This run uses the IHP SG13G2 PDK with a modified .lib file. The gates' delay, capacitance and power values were changed, so the results differ from those of the original IHP SG13G2. The other PDK files (.lef, .gds, wire RC) are unchanged.

===== src/rtl/seq_add_ctrl_pkg.sv =====
// Shared types and defaults for the bit-serial adder controller.
package seq_add_pkg;

  localparam int DEF_WIDTH = 4;

  typedef enum logic [1:0] {
    IDLE = 2'd0,
    RUN  = 2'd1,
    DONE = 2'd2
  } state_t;

endpackage


===== src/rtl/seq_add_ctrl_if.sv =====
// Start/busy/done handshake bundle between a requester and the serial adder.
interface seq_add_if
  import seq_add_pkg::*;
#(
  parameter int WIDTH = DEF_WIDTH
);

  logic             start;
  logic [WIDTH-1:0] a;
  logic [WIDTH-1:0] b;
  logic             cin;
  logic             busy;
  logic             done;
  logic [WIDTH-1:0] sum;
  logic             cout;
  logic             ovf;

  modport master (
    output start, a, b, cin,
    input  busy, done, sum, cout, ovf
  );

  modport slave (
    input  start, a, b, cin,
    output busy, done, sum, cout, ovf
  );

endinterface


===== src/rtl/seq_add_ctrl_fa_cell.sv =====
// Single combinational full-adder cell reused every cycle by the serial adder.
module fa_cell (
  input  logic a,
  input  logic b,
  input  logic cin,
  output logic s,
  output logic cout
);

  assign s    = a ^ b ^ cin;
  assign cout = (a & b) | (cin & (a ^ b));

endmodule


===== src/rtl/seq_add_ctrl.sv =====
// Bit-serial adder: one full-adder cell over WIDTH cycles, LSB first.
// Optional signed-overflow flag built only when SEQ_ADD_OVF_EN is defined.
module seq_add_ctrl
  import seq_add_pkg::*;
#(
  parameter int WIDTH = DEF_WIDTH
) (
  input  logic     clk,
  input  logic     rst,
  seq_add_if.slave bus
);

  localparam int              CNT_W = $clog2(WIDTH);
  localparam logic [CNT_W-1:0] LAST = CNT_W'(WIDTH - 1);

  state_t           state;
  logic [WIDTH-1:0] a_sh;
  logic [WIDTH-1:0] b_sh;
  logic [WIDTH-1:0] sum_q;
  logic             carry;
  logic             cout_q;
  logic             busy_q;
  logic             done_q;
  logic [CNT_W-1:0] cnt;
  logic             fa_s;
  logic             fa_co;
  logic             accept;
  logic             last_bit;

  // start is honoured only outside RUN; a request mid-operation is dropped.
  assign accept   = ((state == IDLE) || (state == DONE)) && bus.start;
  assign last_bit = (state == RUN) && (cnt == LAST);

  fa_cell u_fa (
    .a    (a_sh[0]),
    .b    (b_sh[0]),
    .cin  (carry),
    .s    (fa_s),
    .cout (fa_co)
  );

  // NOTE: state is updated with non-blocking assignments so every flop samples
  // pre-edge values; reset is synchronous, so it lives inside the clocked block.
  always_ff @(posedge clk) begin
    if (rst) begin
      state  <= IDLE;
      a_sh   <= '0;
      b_sh   <= '0;
      sum_q  <= '0;
      carry  <= 1'b0;
      cout_q <= 1'b0;
      busy_q <= 1'b0;
      done_q <= 1'b0;
      cnt    <= '0;
    end else begin
      case (state)
        IDLE, DONE: begin
          done_q <= 1'b0;
          if (accept) begin
            state  <= RUN;
            busy_q <= 1'b1;
            a_sh   <= bus.a;
            b_sh   <= bus.b;
            carry  <= bus.cin;
            cnt    <= '0;
            sum_q  <= '0;
            cout_q <= 1'b0;
          end else begin
            state <= IDLE;
          end
        end
        RUN: begin
          a_sh  <= a_sh >> 1;
          b_sh  <= b_sh >> 1;
          sum_q <= {fa_s, sum_q[WIDTH-1:1]};
          carry <= fa_co;
          if (last_bit) begin
            // Counter is parked at zero here rather than left to wrap on its own.
            cnt    <= '0;
            state  <= DONE;
            busy_q <= 1'b0;
            done_q <= 1'b1;
            cout_q <= fa_co;
          end else begin
            cnt <= cnt + CNT_W'(1);
          end
        end
        default: begin
          state  <= IDLE;
          busy_q <= 1'b0;
          done_q <= 1'b0;
        end
      endcase
    end
  end

`ifdef SEQ_ADD_OVF_EN
  // Carry into the MSB; XOR with the final carry-out gives signed overflow.
  logic c_msb;

  always_ff @(posedge clk) begin
    if (rst || accept) begin
      c_msb <= 1'b0;
    end else if (last_bit) begin
      c_msb <= carry;
    end
  end

  assign bus.ovf = c_msb ^ cout_q;
`else
  assign bus.ovf = 1'b0;
`endif

  assign bus.busy = busy_q;
  assign bus.done = done_q;
  assign bus.sum  = sum_q;
  assign bus.cout = cout_q;

endmodule


===== src/flat_wrapper.sv =====
// flat-port wrapper written by rule: the top's interface ports become plain ports
module seq_add_ctrl_flat import seq_add_pkg::*;
#(
  parameter int WIDTH = DEF_WIDTH
)
  (clk, rst, bus_start, bus_a, bus_b, bus_cin, bus_busy, bus_done, bus_sum, bus_cout, bus_ovf);
  seq_add_if #(.WIDTH(WIDTH)) bus_i ();
  input  logic clk;
  input  logic rst;
  input wire logic [$bits(bus_i.start)-1:0] bus_start;
  input wire logic [$bits(bus_i.a)-1:0] bus_a;
  input wire logic [$bits(bus_i.b)-1:0] bus_b;
  input wire logic [$bits(bus_i.cin)-1:0] bus_cin;
  output wire logic [$bits(bus_i.busy)-1:0] bus_busy;
  output wire logic [$bits(bus_i.done)-1:0] bus_done;
  output wire logic [$bits(bus_i.sum)-1:0] bus_sum;
  output wire logic [$bits(bus_i.cout)-1:0] bus_cout;
  output wire logic [$bits(bus_i.ovf)-1:0] bus_ovf;
  assign bus_i.start = bus_start;
  assign bus_i.a = bus_a;
  assign bus_i.b = bus_b;
  assign bus_i.cin = bus_cin;
  assign bus_busy = bus_i.busy;
  assign bus_done = bus_i.done;
  assign bus_sum = bus_i.sum;
  assign bus_cout = bus_i.cout;
  assign bus_ovf = bus_i.ovf;
  seq_add_ctrl #(.WIDTH(WIDTH)) u_core (.clk(clk), .rst(rst), .bus(bus_i));
endmodule

===== config.mk =====
export PLATFORM = ihp-sg13g2
export DESIGN_NAME = seq_add_ctrl_flat
export DESIGN_NICKNAME = d
export VERILOG_FILES = /design/src/rtl/seq_add_ctrl_pkg.sv /design/src/rtl/seq_add_ctrl_if.sv /design/src/rtl/seq_add_ctrl_fa_cell.sv /design/src/rtl/seq_add_ctrl.sv /design/src/flat_wrapper.sv
export SDC_FILE = /design/constraint.sdc
export NUM_CORES = 1
export LEC_CHECK = 0
export ABC_AREA = 1
export BUFFER_PORTS_ARGS = -buffer_cell sg13g2_buf_2
export CELL_PAD_IN_SITES_DETAIL_PLACEMENT = 1
export CELL_PAD_IN_SITES_GLOBAL_PLACEMENT = 1
export CORE_MARGIN = 24
export CORE_UTILIZATION = 47
export CTS_BUF_LIST = sg13g2_buf_4
export DETAILED_ROUTE_END_ITERATION = 6
export LIB_FILES = /design/modified/sg13g2_stdcell_typ_1p20V_25C.lib
export PLACE_DENSITY = 0.95
export SETUP_SLACK_MARGIN = 0.15
export SLEW_MARGIN = 15
export SYNTH_ARGS = -nofsm -noshare
export SYNTH_HDL_FRONTEND = slang
export SYNTH_SLANG_ARGS = --single-unit

===== constraint.sdc =====
create_clock -name clk -period 2.05 [get_ports clk]
set_input_delay 0.1025 -clock clk [delete_from_list [all_inputs] [get_ports clk]]
set_output_delay 0.1025 -clock clk [all_outputs]
set_load 0.05 [all_outputs]

===== ihp-sg13g2_excerpts/config.mk =====
# From ihp-sg13g2/config.mk (excerpt)
# A value set with ?= is a default, which the design's own settings replace.
export DONT_USE_CELLS += \
sg13g2_lgcp_1 \
sg13g2_sighold \
sg13g2_slgcp_1 \
sg13g2_dfrbp_2
export IO_PLACER_V ?= Metal2
export IO_PLACER_H ?= Metal3
export MIN_ROUTING_LAYER    ?= Metal2
export MAX_ROUTING_LAYER    ?= Metal5

===== ihp-sg13g2_excerpts/tech.lef =====
# From ihp-sg13g2/lef/sg13g2_tech.lef (excerpt)
LAYER Metal1
  TYPE ROUTING ;
  DIRECTION HORIZONTAL ;
  PITCH 0.42 ;
  WIDTH 0.16 ;
END Metal1
LAYER Metal2
  TYPE ROUTING ;
  DIRECTION VERTICAL ;
  PITCH 0.48 ;
  WIDTH 0.20 ;
END Metal2
LAYER Metal3
  TYPE ROUTING ;
  DIRECTION HORIZONTAL ;
  PITCH 0.42 ;
  WIDTH 0.20 ;
END Metal3
LAYER Metal4
  TYPE ROUTING ;
  DIRECTION VERTICAL ;
  PITCH 0.48 ;
  WIDTH 0.20 ;
END Metal4
LAYER Metal5
  TYPE ROUTING ;
  DIRECTION HORIZONTAL ;
  PITCH 0.42 ;
  WIDTH 0.20 ;
END Metal5
# From ihp-sg13g2/lef/sg13g2_stdcell.lef (excerpt)
SITE CoreSite
  CLASS CORE ;
  SIZE 0.48 BY 3.78 ;
END CoreSite

===== ihp-sg13g2_excerpts/setRC.tcl =====
# From ihp-sg13g2/setRC.tcl (excerpt)
# Resistance in kohm and capacitance in pF, per um of wire. Final timing uses extracted values instead.
set_layer_rc -layer Metal2 -resistance 2.53519E-03 -capacitance 1.69121E-04
set_layer_rc -layer Metal3 -resistance 1.54329E-03 -capacitance 1.82832E-04
set_layer_rc -layer Metal4 -resistance 6.31424E-04 -capacitance 1.66454E-04
set_layer_rc -layer Metal5 -resistance 6.84051E-04 -capacitance 8.57431E-05
set_wire_rc -signal -resistance 2.07259E-03 -capacitance 1.73072E-04
set_wire_rc -clock -resistance 2.48603E-03 -capacitance 1.44812E-04

===== ihp-sg13g2_excerpts/modified/cells.lib =====
/* Modified .lib (not the original IHP SG13G2 values) */
/* Excerpt of the modified library that the flow read. Cells: for some kinds of gate, the type with
   the most total area after synthesis (run 1). Some cells of the worst setup path after synthesis
   (run 1) are included. Delay tables are given for some arcs of that path, cut to the rows and
   columns near its slews and loads. Further tables are examples, with their first few index points
   only. Other cells, attributes and tables are omitted. */
/* /design/modified/sg13g2_stdcell_typ_1p20V_25C.lib (modified) */
library (sg13g2_stdcell_typ_1p20V_25C) {
  delay_model : table_lookup;
  capacitive_load_unit (1,pf);
  leakage_power_unit : "1pW";
  time_unit : "1ns";
  voltage_unit : "1V";
  nom_voltage : 1.2;
  power_lut_template (POWER_7x7ds1) {
    variable_1 : input_transition_time;
    variable_2 : total_output_net_capacitance;
  }
  lu_table_template (TIMING_DELAY_7x7ds1) {
    variable_1 : input_net_transition;
    variable_2 : total_output_net_capacitance;
  }
  power_lut_template (passive_POWER_7x1ds1) {
    variable_1 : input_transition_time;
  }
  cell (sg13g2_a21o_1) {
    area : 12.7008;
    cell_leakage_power : 112.39;
    pin (X) {
      direction : "output";
      function : "((A1*A2)+B1)";
      max_capacitance : 0.3;
      timing () {
        related_pin : "A1";
        timing_sense : positive_unate;
        timing_type : combinational;
        cell_rise (TIMING_DELAY_7x7ds1) {
          index_1 ("0.0186, 0.0966, 0.174");
          index_2 ("0.001, 0.0234");
          values ( \
            "0.103384, 0.193869", \
            "0.149303, 0.239948", \
            "0.181846, 0.273928" \
          );
        }
      }
    }
    pin (A1) {
      direction : "input";
      capacitance : 0.00241865;
      rise_capacitance : 0.00241188;
      fall_capacitance : 0.00242542;
    }
    pin (A2) {
      direction : "input";
      capacitance : 0.00249853;
      rise_capacitance : 0.00253774;
      fall_capacitance : 0.00245932;
    }
    pin (B1) {
      direction : "input";
      capacitance : 0.00234215;
      rise_capacitance : 0.0023994;
      fall_capacitance : 0.00228491;
    }
  }
  cell (sg13g2_buf_8) {
    area : 23.5872;
    cell_leakage_power : 533.371;
    pin (X) {
      direction : "output";
      function : "A";
      max_capacitance : 2.4;
      timing () {
        related_pin : "A";
        timing_sense : positive_unate;
        timing_type : combinational;
        cell_fall (TIMING_DELAY_7x7ds1) {
          index_1 ("0.0186, 0.0966");
          index_2 ("0.001, 0.1872, 0.312");
          values ( \
            "0.095822, 0.195448, 0.249739", \
            "0.152301, 0.253766, 0.308148" \
          );
        }
      }
    }
    pin (A) {
      direction : "input";
      capacitance : 0.00830881;
      rise_capacitance : 0.00844758;
      fall_capacitance : 0.00817004;
    }
  }
  cell (sg13g2_dfrbpq_1) {
    area : 48.9888;
    cell_leakage_power : 209.312;
    pin (Q) {
      direction : "output";
      function : "IQ";
      max_capacitance : 0.3;
      timing () {
        related_pin : "CLK";
        timing_sense : non_unate;
        timing_type : rising_edge;
        cell_fall (TIMING_DELAY_7x7ds1) {
          index_1 ("0.0186, 0.0966, 0.174");
          index_2 ("0.001, 0.0234");
          values ( \
            "0.194399, 0.263489", \
            "0.241786, 0.311035", \
            "0.273643, 0.342855" \
          );
        }
      }
    }
    pin (CLK) {
      direction : "input";
      capacitance : 0.0025758;
      rise_capacitance : 0.0027615;
      fall_capacitance : 0.00235916;
      internal_power () {
        rise_power (passive_POWER_7x1ds1) {
          index_1 ("0.0186, 0.0966");
          values ( \
            "0.0157969, 0.0152445" \
          );
        }
      }
    }
    pin (D) {
      direction : "input";
      capacitance : 0.00132025;
      rise_capacitance : 0.00131086;
      fall_capacitance : 0.00132964;
    }
    pin (RESET_B) {
      direction : "input";
      capacitance : 0.00473059;
      rise_capacitance : 0.00473983;
      fall_capacitance : 0.00472289;
    }
    ff (IQ,IQN) {
      clear : "RESET_B'";
      clocked_on : "CLK";
      next_state : "D";
    }
  }
  cell (sg13g2_inv_1) {
    area : 5.4432;
    cell_leakage_power : 35.9118;
    pin (Y) {
      direction : "output";
      function : "!(A)";
      max_capacitance : 0.3;
      timing () {
        related_pin : "A";
        timing_sense : negative_unate;
        timing_type : combinational;
        cell_rise (TIMING_DELAY_7x7ds1) {
          index_1 ("0.0186, 0.0966");
          index_2 ("0.001, 0.0234, 0.039");
          values ( \
            "0.0275567, 0.113762, 0.171704", \
            "0.0533768, 0.170688, 0.230938" \
          );
        }
      }
      internal_power () {
        related_pin : "A";
        rise_power (POWER_7x7ds1) {
          index_1 ("0.0186, 0.0966");
          index_2 ("0.001, 0.0234");
          values ( \
            "0.00180686, 0.00232351", \
            "0.00180632, 0.00203591" \
          );
        }
      }
    }
    pin (A) {
      direction : "input";
      capacitance : 0.00263805;
      rise_capacitance : 0.00268566;
      fall_capacitance : 0.00259045;
    }
  }
  cell (sg13g2_nand2_1) {
    area : 7.2576;
    cell_leakage_power : 60.1217;
    pin (Y) {
      direction : "output";
      function : "!(A*B)";
      max_capacitance : 0.3;
      internal_power () {
        related_pin : "B";
        rise_power (POWER_7x7ds1) {
          index_1 ("0.0186, 0.0966, 0.174");
          index_2 ("0.001, 0.0234");
          values ( \
            "0.00299231, 0.00321864", \
            "0.0027583, 0.00300982", \
            "0.00293676, 0.00291522" \
          );
        }
      }
    }
    pin (A) {
      direction : "input";
      capacitance : 0.00239532;
      rise_capacitance : 0.00242994;
      fall_capacitance : 0.0023607;
    }
    pin (B) {
      direction : "input";
      capacitance : 0.00247184;
      rise_capacitance : 0.0025697;
      fall_capacitance : 0.00237397;
    }
  }
  cell (sg13g2_nand2_2) {
    area : 10.8864;
    pin (Y) {
      direction : "output";
      function : "!(A*B)";
      max_capacitance : 0.6;
      timing () {
        related_pin : "A";
        timing_sense : negative_unate;
        timing_type : combinational;
        cell_fall (TIMING_DELAY_7x7ds1) {
          index_1 ("0.0186, 0.0966, 0.174");
          index_2 ("0.001, 0.0468, 0.078");
          values ( \
            "0.0294245, 0.136196, 0.206684", \
            "0.0515841, 0.180078, 0.251422", \
            "0.064087, 0.218194, 0.293915" \
          );
        }
      }
    }
    pin (A) {
      direction : "input";
      capacitance : 0.00464104;
      rise_capacitance : 0.0047179;
      fall_capacitance : 0.00456419;
    }
    pin (B) {
      direction : "input";
      capacitance : 0.0047419;
      rise_capacitance : 0.00494042;
      fall_capacitance : 0.00454338;
    }
  }
  cell (sg13g2_nand4_1) {
    area : 10.8864;
    pin (Y) {
      direction : "output";
      function : "!(A*B*C*D)";
      max_capacitance : 0.3;
      timing () {
        related_pin : "A";
        timing_sense : negative_unate;
        timing_type : combinational;
        cell_fall (TIMING_DELAY_7x7ds1) {
          index_1 ("0.0186, 0.0966, 0.174");
          index_2 ("0.001, 0.0234");
          values ( \
            "0.0605707, 0.250383", \
            "0.0882808, 0.285671", \
            "0.107805, 0.32091" \
          );
        }
      }
    }
    pin (A) {
      direction : "input";
      capacitance : 0.00238295;
      rise_capacitance : 0.00240905;
      fall_capacitance : 0.00235685;
    }
    pin (B) {
      direction : "input";
      capacitance : 0.00249858;
      rise_capacitance : 0.00257879;
      fall_capacitance : 0.00241836;
    }
    pin (C) {
      direction : "input";
      capacitance : 0.00251413;
      rise_capacitance : 0.00260489;
      fall_capacitance : 0.00242337;
    }
    pin (D) {
      direction : "input";
      capacitance : 0.00248945;
      rise_capacitance : 0.00259065;
      fall_capacitance : 0.00238826;
    }
  }
  cell (sg13g2_o21ai_1) {
    area : 9.072;
    cell_leakage_power : 92.4472;
    pin (Y) {
      direction : "output";
      function : "!((A1+A2)*B1)";
      max_capacitance : 0.3;
      timing () {
        related_pin : "A1";
        timing_sense : negative_unate;
        timing_type : combinational;
        cell_rise (TIMING_DELAY_7x7ds1) {
          index_1 ("0.0186, 0.0966, 0.174");
          index_2 ("0.001, 0.0234, 0.039");
          values ( \
            "0.0815466, 0.272825, 0.4038", \
            "0.116325, 0.312359, 0.44368", \
            "0.138938, 0.346193, 0.477995" \
          );
        }
      }
    }
    pin (A1) {
      direction : "input";
      capacitance : 0.00313554;
      rise_capacitance : 0.00322169;
      fall_capacitance : 0.0030494;
    }
    pin (A2) {
      direction : "input";
      capacitance : 0.00310676;
      rise_capacitance : 0.00328061;
      fall_capacitance : 0.0029329;
    }
    pin (B1) {
      direction : "input";
      capacitance : 0.00298496;
      rise_capacitance : 0.00306865;
      fall_capacitance : 0.00290127;
    }
  }
  cell (sg13g2_tiehi) {
    area : 7.2576;
    cell_leakage_power : 40.6463;
    pin (L_HI) {
      direction : "output";
      function : "1";
    }
  }
}

(results with the modified .lib)
Use of the excerpt's cells after synthesis (run 1)
cells by type
  library cell     count  area (um2)
  dfrbpq_1         20     979.8
  nand2_1          31     225.0
  inv_1            40     217.7
  nand2_2          10     108.9
  o21ai_1          10     90.7
  nand4_1          6      65.3
  buf_8            2      47.2
  a21o_1           1      12.7
  tiehi            1      7.3
  other types (9)  24     243.1
  all cells        145    1997.7

Slew, load and delay along the worst setup path after synthesis (run 1)
Ideal clock, no wire load.

start of the path
  kind = register to register
  clock arrival at the launching flip-flop = 0.0000 ns

arcs
  library cell  pins      transitions   input transition (ns)  fanout  output load (pF)  cell delay (ns)  arrival at the output (ns)
  dfrbpq_1      CLK -> Q  rise -> fall  0.0000                 1       0.0101            0.2113           0.2113
  inv_4         A -> Y    fall -> rise  0.0513                 1       0.0047            0.0347           0.2460
  nand2_2       A -> Y    rise -> fall  0.0250                 8       0.0290            0.0976           0.3436
  nand2_2       A -> Y    fall -> rise  0.1044                 5       0.0236            0.0909           0.4345
  inv_4         A -> Y    rise -> fall  0.0756                 2       0.0105            0.0479           0.4824
  buf_8         A -> X    fall -> fall  0.0320                 10      0.0374            0.1250           0.6074
  nand2_2       A -> Y    fall -> rise  0.0454                 1       0.0024            0.0308           0.6383
  nand4_1       A -> Y    rise -> fall  0.0245                 1       0.0026            0.0762           0.7145
  inv_1         A -> Y    fall -> rise  0.0754                 1       0.0013            0.0478           0.7623

at the end point
  data arrival time = 0.7623 ns
  data required time = 1.8982 ns
  slack = 1.1359 ns

(results with the modified .lib)
==> results.yml, run 1 <==
power_and_ir_drop:
  power_switching_mw: 0.1552
  pwr-share-seq: 0.741
  total_power_mw: 1.081
  vdd_ir_drop_max_mv: 4.491
  switching_share: 0.1436
  p_int_mw: 0.9254
  p_leak_nw: 56.05
  power.density_mw_per_mm2: 462.1
  comb_power_share: 0.107
  p_clk_frac: 0.152
placed_design:
  gp_congestion: 0.5084
  dp.cells: 183
  hpwlAfterDp_mm: 3.100
  port_buffers: 18
  dpl_worst_slack_ps: 764.8
clocking:
  cts-root-buf: "buf_4"
  clock_sinks: 20
  clk_latency_ps: 300
  h-tree-depth: 2
  cts_tree: "built"
  clk_pin_slew_ps: 60
  ctsHoldBuffers: 0
  cts_resized: 0
  cts.repair_timing.setup_buffer_count: 0
  cts_buffers: 5
  clockBufferDepth: 2
global_route:
  overflow: 0
  grt_max_degree: 9
  grt_pass1_vias: 978
  grt.total_usage: 0.04552
  grt_pass1_wl_mm: 6.105
  antenna_found_initial: 0
hold_path:
  hold_start: "rst"
  hp-class: "in -> reg"
die:
  dieHeight_um: 113.2
  nWellTaps: 0
  ioPinCount: 20
  die_w_um: 113.2
  core_area_mm2: 0.003919
  die_area_mm2: 0.01281
  rows: 16
  initial_core_util: 0.5097
finish:
  layout.cells.non_filler: 188
  ff_latch_area_um2: 979.8
  multi_input_area_um2: 669.5
  diodes: 0
  nNetsFinal: 202
  fillers: 306
  layout-drive-gt1-share: 0.2021
  utilization: 0.5968
  area_growth_pct: 17.08
yosys:
  ys.warnings.count: 1
  ys_seq_elements: 20
  synthFlopType: "dfrbpq_1"
  ys_seq_area_frac: 0.4905
  synth_cells: 145
  synthTopCellsByCount: "40 x inv_1, 31 x nand2_1, 20 x dfrbpq_1"
  yosys.area.top_type: "dfrbpq_1"
  synth_top_area_frac: 0.4905
  yosysMostFrequentCell: "inv_1"
  synth.area.top_cells: "dfrbpq_1 49%, nand2_1 11%, inv_1 11%"
  yosysUniqueCellTypes: 18
  syn_area_per_cell_um2: 13.78
  syn_area_mm2: 0.001998
critical_path:
  cp-start-kind: "flip-flop"
  critical_path_class: "reg -> reg"
  worstPathArrival_ps: 1480
  required_ps: 2200
  endpoint_kind: "flip-flop"
  crit_start: "u_core.state[0]$_SDFFE_PP0P_"
  rr_startpoint: "u_core.state[0]$_SDFFE_PP0P_"
  crit_path_max_fanout: 8
timing:
  timing.final.crit_share: 0.6470
  min_period_ps: 1326
  fmax_mhz: 754.0
  finalHoldViolCount: 0
  worst_slack_ps: 723.7
  worst_pin_slew_ps: 261.5
  slew_violations: 0
  slew_headroom: 0.8957
  drv_fanout: 0
  rsz0062_at_grt: "false"
  final.setup.tns_ps: 0
  setup_viol: 0
  clock_skew_ps: 5.573
drt:
  via_per_inst: 4.814
  wl_per_cell_um: 20.18
  drt_iter0_markers: 68
  firstDrtPassIters: 4
  drt.antenna.violating_nets: 0
  wirelength_mm: 3.793
  route.detailed.drc: 0
  vias: 905
run_status:
  status: "finished, final reports clean"
run:
  drv_cap: 0
flip-flops by register name, summed over array words and instances, names as in the netlist:
register and cells:
u_core.a_sh 4, u_core.b_sh 4, u_core.cnt 2, u_core.carry 1, u_core.state 2, u_core.bus.done 1
u_core.bus.busy 1, u_core.bus.sum 4, u_core.bus.cout 1
critical path: stages (launching register included):
cell and delay [ps]:
dfrbpq_1 270, nand2_2 170, inv_4 90, buf_1 240, nand2_1 170, inv_1 100, o21ai_1 80, inv_1 60
stage by stage:
stage	area [µm²]	hold WS [ps]
after floorplan	2136	240.0
after global placement	2266	363.8
after detailed placement	2266	377.8
after CTS	2339	61.78
after global routing	2339	68.45
final	2339	64.98
cells by family (layout without fill, tap and decap cells):
group | after synthesis | count (layout) | synth area share
other | 2 | 21 | 0.007266
and+or+nand+nor | 62 | 62 | 0.2788
AOI/OAI and AO/OA | 12 | 12 | 0.05631
buffers and inverters | 49 | 73 | 0.1671
DFF | 20 | 20 | 0.4905
final cells by class:
| type | count | area share |
|---|---|---|
| clock buffers | 5 | 0.03103 |
| inverters | 45 | 0.1133 |
| multi-input cells | 74 | 0.2863 |
| flip-flops and latches | 20 | 0.4189 |
| tie cells | 21 | 0.06517 |
| repair buffers | 23 | 0.08534 |
cells in the final DEF (no fill, tap or decap):
cell,instances
inv_4,3
nand3b_1,6
a21o_1,1
dfrbpq_1,20
inv_2,2
nand3_1,8
nand4_1,6
nand2b_1,1
buf_1,5
tiehi,20
nand2_1,31
o21ai_1,10
buf_4,5
inv_1,40
nand2_2,10
buf_2,18
a21oi_1,1
tielo,1
layer usage:
metal / share of wire / vias up / global-route usage / wire length (µm)
Metal2: 0.61 / 389 / 0.1291 / 2332
Metal4: 0.0082 / 0 / 0 / 31
Metal1: - / 510 / - / -
Metal3: 0.38 / 6 / 0.06130 / 1429
Metal5: 0 / - / 0 / 0
power by group through the flow:
stage	Sequential (mW)	Combinational [mW]	Clock [mW]
3_3_place_gp	0.813	0.108	0
5_1_grt	0.802	0.129	0.182
6_report	0.801	0.115	0.164
2_1_floorplan	0.820	0.0832	0
4_1_cts	0.801	0.115	0.167
3_5_place_dp	0.814	0.113	0
final timing paths:
check             slack, ps                        endpoint  cells past startpoint
setup / recovery        720    u_core.bus.done$_SDFFE_PP0P_                      7
hold / removal           60    u_core.state[0]$_SDFFE_PP0P_                      3
setup reg to reg        720    u_core.bus.done$_SDFFE_PP0P_                      7
hold reg to reg         390  u_core.bus.sum[1]$_SDFFE_PP0P_                      2
No activity file was read; power rests on OpenSTA's default activity.
==> inputs of run 2 (changes only) <==
CORE_UTILIZATION = 44   (was 47)
PLACE_DENSITY = 0.91   (was 0.95)
clock period = 1.4 ns   (was 2.05 ns; I/O delays follow)
(results with the modified .lib)
==> results.yml, run 2 (same netlist as run 1, synthesis figures left out) <==
critical_path:
  slowest_stage: "dfrbpq_1"
  reg2regPathDepth: 8
  path_delay_family: "buffers and inverters"
  cp-start-kind: "flip-flop"
  cp_num_cells: 8
  critPathMostFrequentCell: "nand2_2"
  rr_startpoint: "u_core.state[0]$_SDFFE_PP0P_"
  crit_path_max_fanout: 8
  ff2ff_setup_slack_ps: 280
  crit_start: "u_core.state[0]$_SDFFE_PP0P_"
  critPathCapture: "u_core.a_sh[1]$_SDFFE_PP0P_"
  endpoint_kind: "flip-flop"
  critical_path_class: "reg -> reg"
  cpPeakStageDelay_ps: 260
  reg2reg_to: "u_core.a_sh[1]$_SDFFE_PP0P_"
  worst-path-buf-inv: 4
  required_ps: 1550
  path_cells: "inv_1, nand2_2, nand2_2, inv_4, buf_8, nand2_2, nand4_1, inv_1"
  worstPathArrival_ps: 1270
timing:
  slew_headroom: 0.9060
  timing.final.crit_share: 0.7989
  setup_viol: 0
  worst_pin_slew_ps: 235.8
  min_period_ps: 1119
  drv_fanout: 0
  final.setup.tns_ps: 0
  clock_skew_ps: 6.677
  finalHoldViolCount: 0
  fmax_mhz: 894.0
  rsz0062_at_grt: "false"
  slew_violations: 0
clocking:
  cts_buffers: 5
  clockBufferDepth: 2
  ctsHoldBuffers: 0
  clk_pin_slew_ps: 60
  cts-root-buf: "buf_4"
  h-tree-depth: 2
  clock_sinks: 20
  clk_latency_ps: 300
  cts_tree: "built"
run_status:
  status: "finished, final reports clean"
finish:
  nNetsFinal: 205
  area_growth_pct: 19.07
  layout.cells.non_filler: 191
  stdcell_area_mm2: 0.002379
  fillers: 329
  diodes: 0
  layout-drive-gt1-share: 0.2094
  final_common_cell: "inv_1"
  mostFrequentLayoutCells: "40 x inv_1, 31 x nand2_1, 20 x dfrbpq_1, 20 x tiehi, 19 x buf_2"
placed_design:
  dp.cells: 183
  hpwlAfterDp_mm: 3.138
  gp_congestion: 0.4591
  dpl_cell_area_mm2: 0.002266
  port_buffers: 18
global_route:
  grt_pass1_wl_mm: 5.983
  overflow: 0
  grt_max_degree: 9
  grt.total_usage: 0.04013
  antenna_found_initial: 0
  grt_pass1_vias: 988
die:
  nWellTaps: 0
  core_area_mm2: 0.004318
  initial_core_util: 0.4626
  dieHeight_um: 115.4
  rows: 17
  ioPinCount: 20
  die_area_mm2: 0.01331
  die_w_um: 115.4
power_and_ir_drop:
  switching_share: 0.1405
  pwr-share-seq: 0.740
  p_leak_nw: 72.64
  power_switching_mw: 0.2225
  p_clk_frac: 0.149
  power.density_mw_per_mm2: 665.7
  comb_power_share: 0.111
  vdd_ir_drop_max_mv: 10.56
  p_int_mw: 1.361
drt:
  via_per_inst: 4.812
  drt.antenna.violating_nets: 0
  vias: 919
  drt_iter0_markers: 46
  wl_per_cell_um: 19.61
  wirelength_mm: 3.746
  firstDrtPassIters: 4
  route.detailed.drc: 0
hold_path:
  hp-class: "in -> reg"
run:
  drv_cap: 0
==> run 2: final cells by class <==
type,instances,area (µm²),area share
multi-input cells,74,669.5,0.2815
flip-flops and latches,20,979.8,0.4119
inverters,45,264.9,0.1114
tie cells,21,152.4,0.06407
clock buffers,5,72.58,0.03051
repair buffers,26,239.5,0.1007
==> run 2: worst min path at each step <==
stage	cells past startpoint	end	from
final	3	u_core.state[0]$_SDFFE_PP0P_	rst
after global placement	3	u_core.state[0]$_SDFFE_PP0P_	rst
after CTS	3	u_core.state[0]$_SDFFE_PP0P_	rst
after global routing	3	u_core.state[0]$_SDFFE_PP0P_	rst
after floorplan	2	u_core.state[0]$_SDFFE_PP0P_	rst
after detailed placement	2	u_core.bus.sum[0]$_SDFFE_PP0P_	u_core.bus.sum[0]$_SDFFE_PP0P_
==> run 2: stage by stage <==
step	util	total power, mW	hold slack [ps]	setup slack (ps)
4_1_cts	0.5416	1.587	32.62	171.1
6_report	0.5508	1.584	48.58	281.5
3_3_place_gp	0.5248	1.348	341.8	286.3
5_1_grt	0.5508	1.640	31.36	164.2
2_1_floorplan	-	1.322	207.5	485.9
3_5_place_dp	0.5248	1.358	356.2	200.0
==> run 2: what timing repair did <==
action,CTS,global route
setup buffers,0,3
endpoints found under the setup margin,0,7
gates resized for setup,0,3
==> run 2: worst reg2reg max path, stage by stage, from the launching register on <==
cell      delay, ps
dfrbpq_1        260
inv_1            80
nand2_2         110
nand2_2         100
inv_4            90
buf_8           140
nand2_2          30
nand4_1          90
inv_1            60
==> run 2: power groups by stage <==
stage	sequential, mW	clock, mW	combinational [mW]
3_3_place_gp	1.19	0	0.158
5_1_grt	1.17	0.270	0.197
3_5_place_dp	1.19	0	0.166
6_report	1.17	0.236	0.175
2_1_floorplan	1.20	0	0.122
4_1_cts	1.17	0.248	0.167
==> run 2: routing by layer <==
metal	routed length [µm]	share of wire	global-route usage
Metal5	0	0	0
Metal4	79	0.021	0
Metal3	1403	0.37	0.05425
Metal2	2263	0.60	0.1134
==> inputs of run 3 (changes only) <==
clock period = 1.1 ns   (was 1.4 ns; I/O delays follow)
(results with the modified .lib)
==> results.yml, run 3 (same netlist as run 1, synthesis figures left out) <==
timing:
  setup_viol: 0
  fmax_mhz: 991.8
  rsz0062_at_grt: "true"
  finalHoldViolCount: 0
  clock_skew_ps: 5.637
  final.setup.tns_ps: 0
  fin_hold_ws_ps: 10.47
  worst_pin_slew_ps: 211.0
  slew_violations: 0
  drv_fanout: 0
  timing.final.crit_share: 0.9167
  slew_headroom: 0.9158
  min_period_ps: 1008
global_route:
  grt_pass1_vias: 1000
  grt.total_usage: 0.04006
  antenna_found_initial: 0
  overflow: 0
  grt_max_degree: 9
  grt_pass1_wl_mm: 5.983
finish:
  layout-drive-gt1-share: 0.2835
  diodes: 0
  mostFrequentLayoutCells: "36 x inv_1, 26 x nand2_1, 20 x buf_2, 20 x tiehi, 18 x dfrbpq_1"
  nNetsFinal: 208
  area_growth_pct: 25.25
  layout.cells.non_filler: 194
  final_common_cell: "inv_1"
drt:
  vias: 957
  drt_iter0_markers: 47
  wirelength_mm: 3.804
  firstDrtPassIters: 4
  route.detailed.drc: 0
  drt.antenna.violating_nets: 0
  wl_per_cell_um: 19.61
  via_per_inst: 4.933
critical_path:
  critical_path_class: "reg -> reg"
  rr_startpoint: "u_core.state[1]$_SDFFE_PP0P_"
  required_ps: 1250
  cp-start-kind: "flip-flop"
  worstPathArrival_ps: 1160
  reg2reg_to: "u_core.cnt[1]$_SDFFE_PP0P_"
  crit_path_max_fanout: 3
  reg2regPathDepth: 7
  ff2ff_setup_slack_ps: 90
  endpoint_kind: "flip-flop"
clocking:
  ctsHoldBuffers: 0
  clk_pin_slew_ps: 60
  cts_buffers: 5
  clock_sinks: 20
  cts-root-buf: "buf_4"
  clk_latency_ps: 300
  clockBufferDepth: 2
  cts_tree: "built"
  h-tree-depth: 2
hold_path:
  hp-class: "in -> reg"
  hold_start: "rst"
  holdPathStages: 3
  whs_endpoint: "u_core.state[0]$_SDFFE_PP0P_"
run_status:
  status: "finished, final reports clean"
die:
  die_w_um: 115.4
  initial_core_util: 0.4626
  rows: 17
  core_area_mm2: 0.004318
  ioPinCount: 20
  dieHeight_um: 115.4
  nWellTaps: 0
  die_area_mm2: 0.01331
placed_design:
  hpwlAfterDp_mm: 2.930
  dp.cells: 185
  port_buffers: 18
  gp_congestion: 0.4592
power_and_ir_drop:
  vdd_ir_drop_max_mv: 6.105
  power.density_mw_per_mm2: 822.9
  total_power_mw: 2.059
  p_leak_nw: 68.48
run:
  drv_cap: 0
[run 3: area by class of cell]
type | instances | area, µm²
Tie cell | 21 | 152.4
Multi-Input combinational cell | 74 | 687.7
Sequential cell | 20 | 983.4
Timing Repair Buffer | 29 | 333.9
Inverter | 45 | 272.2
Fill cell | 324 | 1816
Clock buffer | 5 | 72.58
[run 3: worst max-delay path, cell delays in order, from the launching register on]
cell and delay (ps):
dfrbpq_2 260, inv_4 40, nand2_2 60, nand2_2 90
buf_2 160, o21ai_1 110, nand3_1 90, inv_1 60
[run 3: how the worst max path moves through the flow]
stage | startpoint | endpoint | cells after the start
after floorplan | u_core.state[1]$_SDFFE_PP0P_ | u_core.a_sh[0]$_SDFFE_PP0P_ | 8
after global placement | u_core.state[0]$_SDFFE_PP0P_ | u_core.b_sh[3]$_SDFFE_PP0P_ | 8
after detailed placement | u_core.state[0]$_SDFFE_PP0P_ | u_core.a_sh[1]$_SDFFE_PP0P_ | 8
after CTS | u_core.state[1]$_SDFFE_PP0P_ | u_core.a_sh[1]$_SDFFE_PP0P_ | 8
after global routing | u_core.state[0]$_SDFFE_PP0P_ | u_core.b_sh[3]$_SDFFE_PP0P_ | 7
final | u_core.state[1]$_SDFFE_PP0P_ | u_core.cnt[1]$_SDFFE_PP0P_ | 7
[run 3: stage by stage]
stage               utilization  setup WS [ps]  area, µm²
detailed placement       0.5324         -22.53       2299
finish                   0.5794          91.68       2502
CTS                      0.5702          84.45       2462
global placement         0.5324          95.56       2299
global route             0.5794          31.44       2502
floorplan                     -          185.9       2136
[run 3: what timing repair did]
| item | CTS | global route |
|---|---|---|
| pin swaps | 2 | 3 |
| endpoints found under the setup margin | 14 | 20 |
| setup buffers | 4 | 0 |
| resized for setup | 9 | 10 |
| hold endpoints to repair | 0 | 0 |
[run 3: per-layer routing]
layer,global-route usage,vias to the layer above,wire length [µm]
Metal1,-,523,-
Metal5,0,-,0
Metal3,0.05267,16,1416
Metal4,0,0,83
Metal2,0.1151,418,2304
[run 3: power by group]
group          switching [mW]  internal, mW
clock                   0.151         0.156
sequential             0.0140          1.48
combinational           0.133         0.123
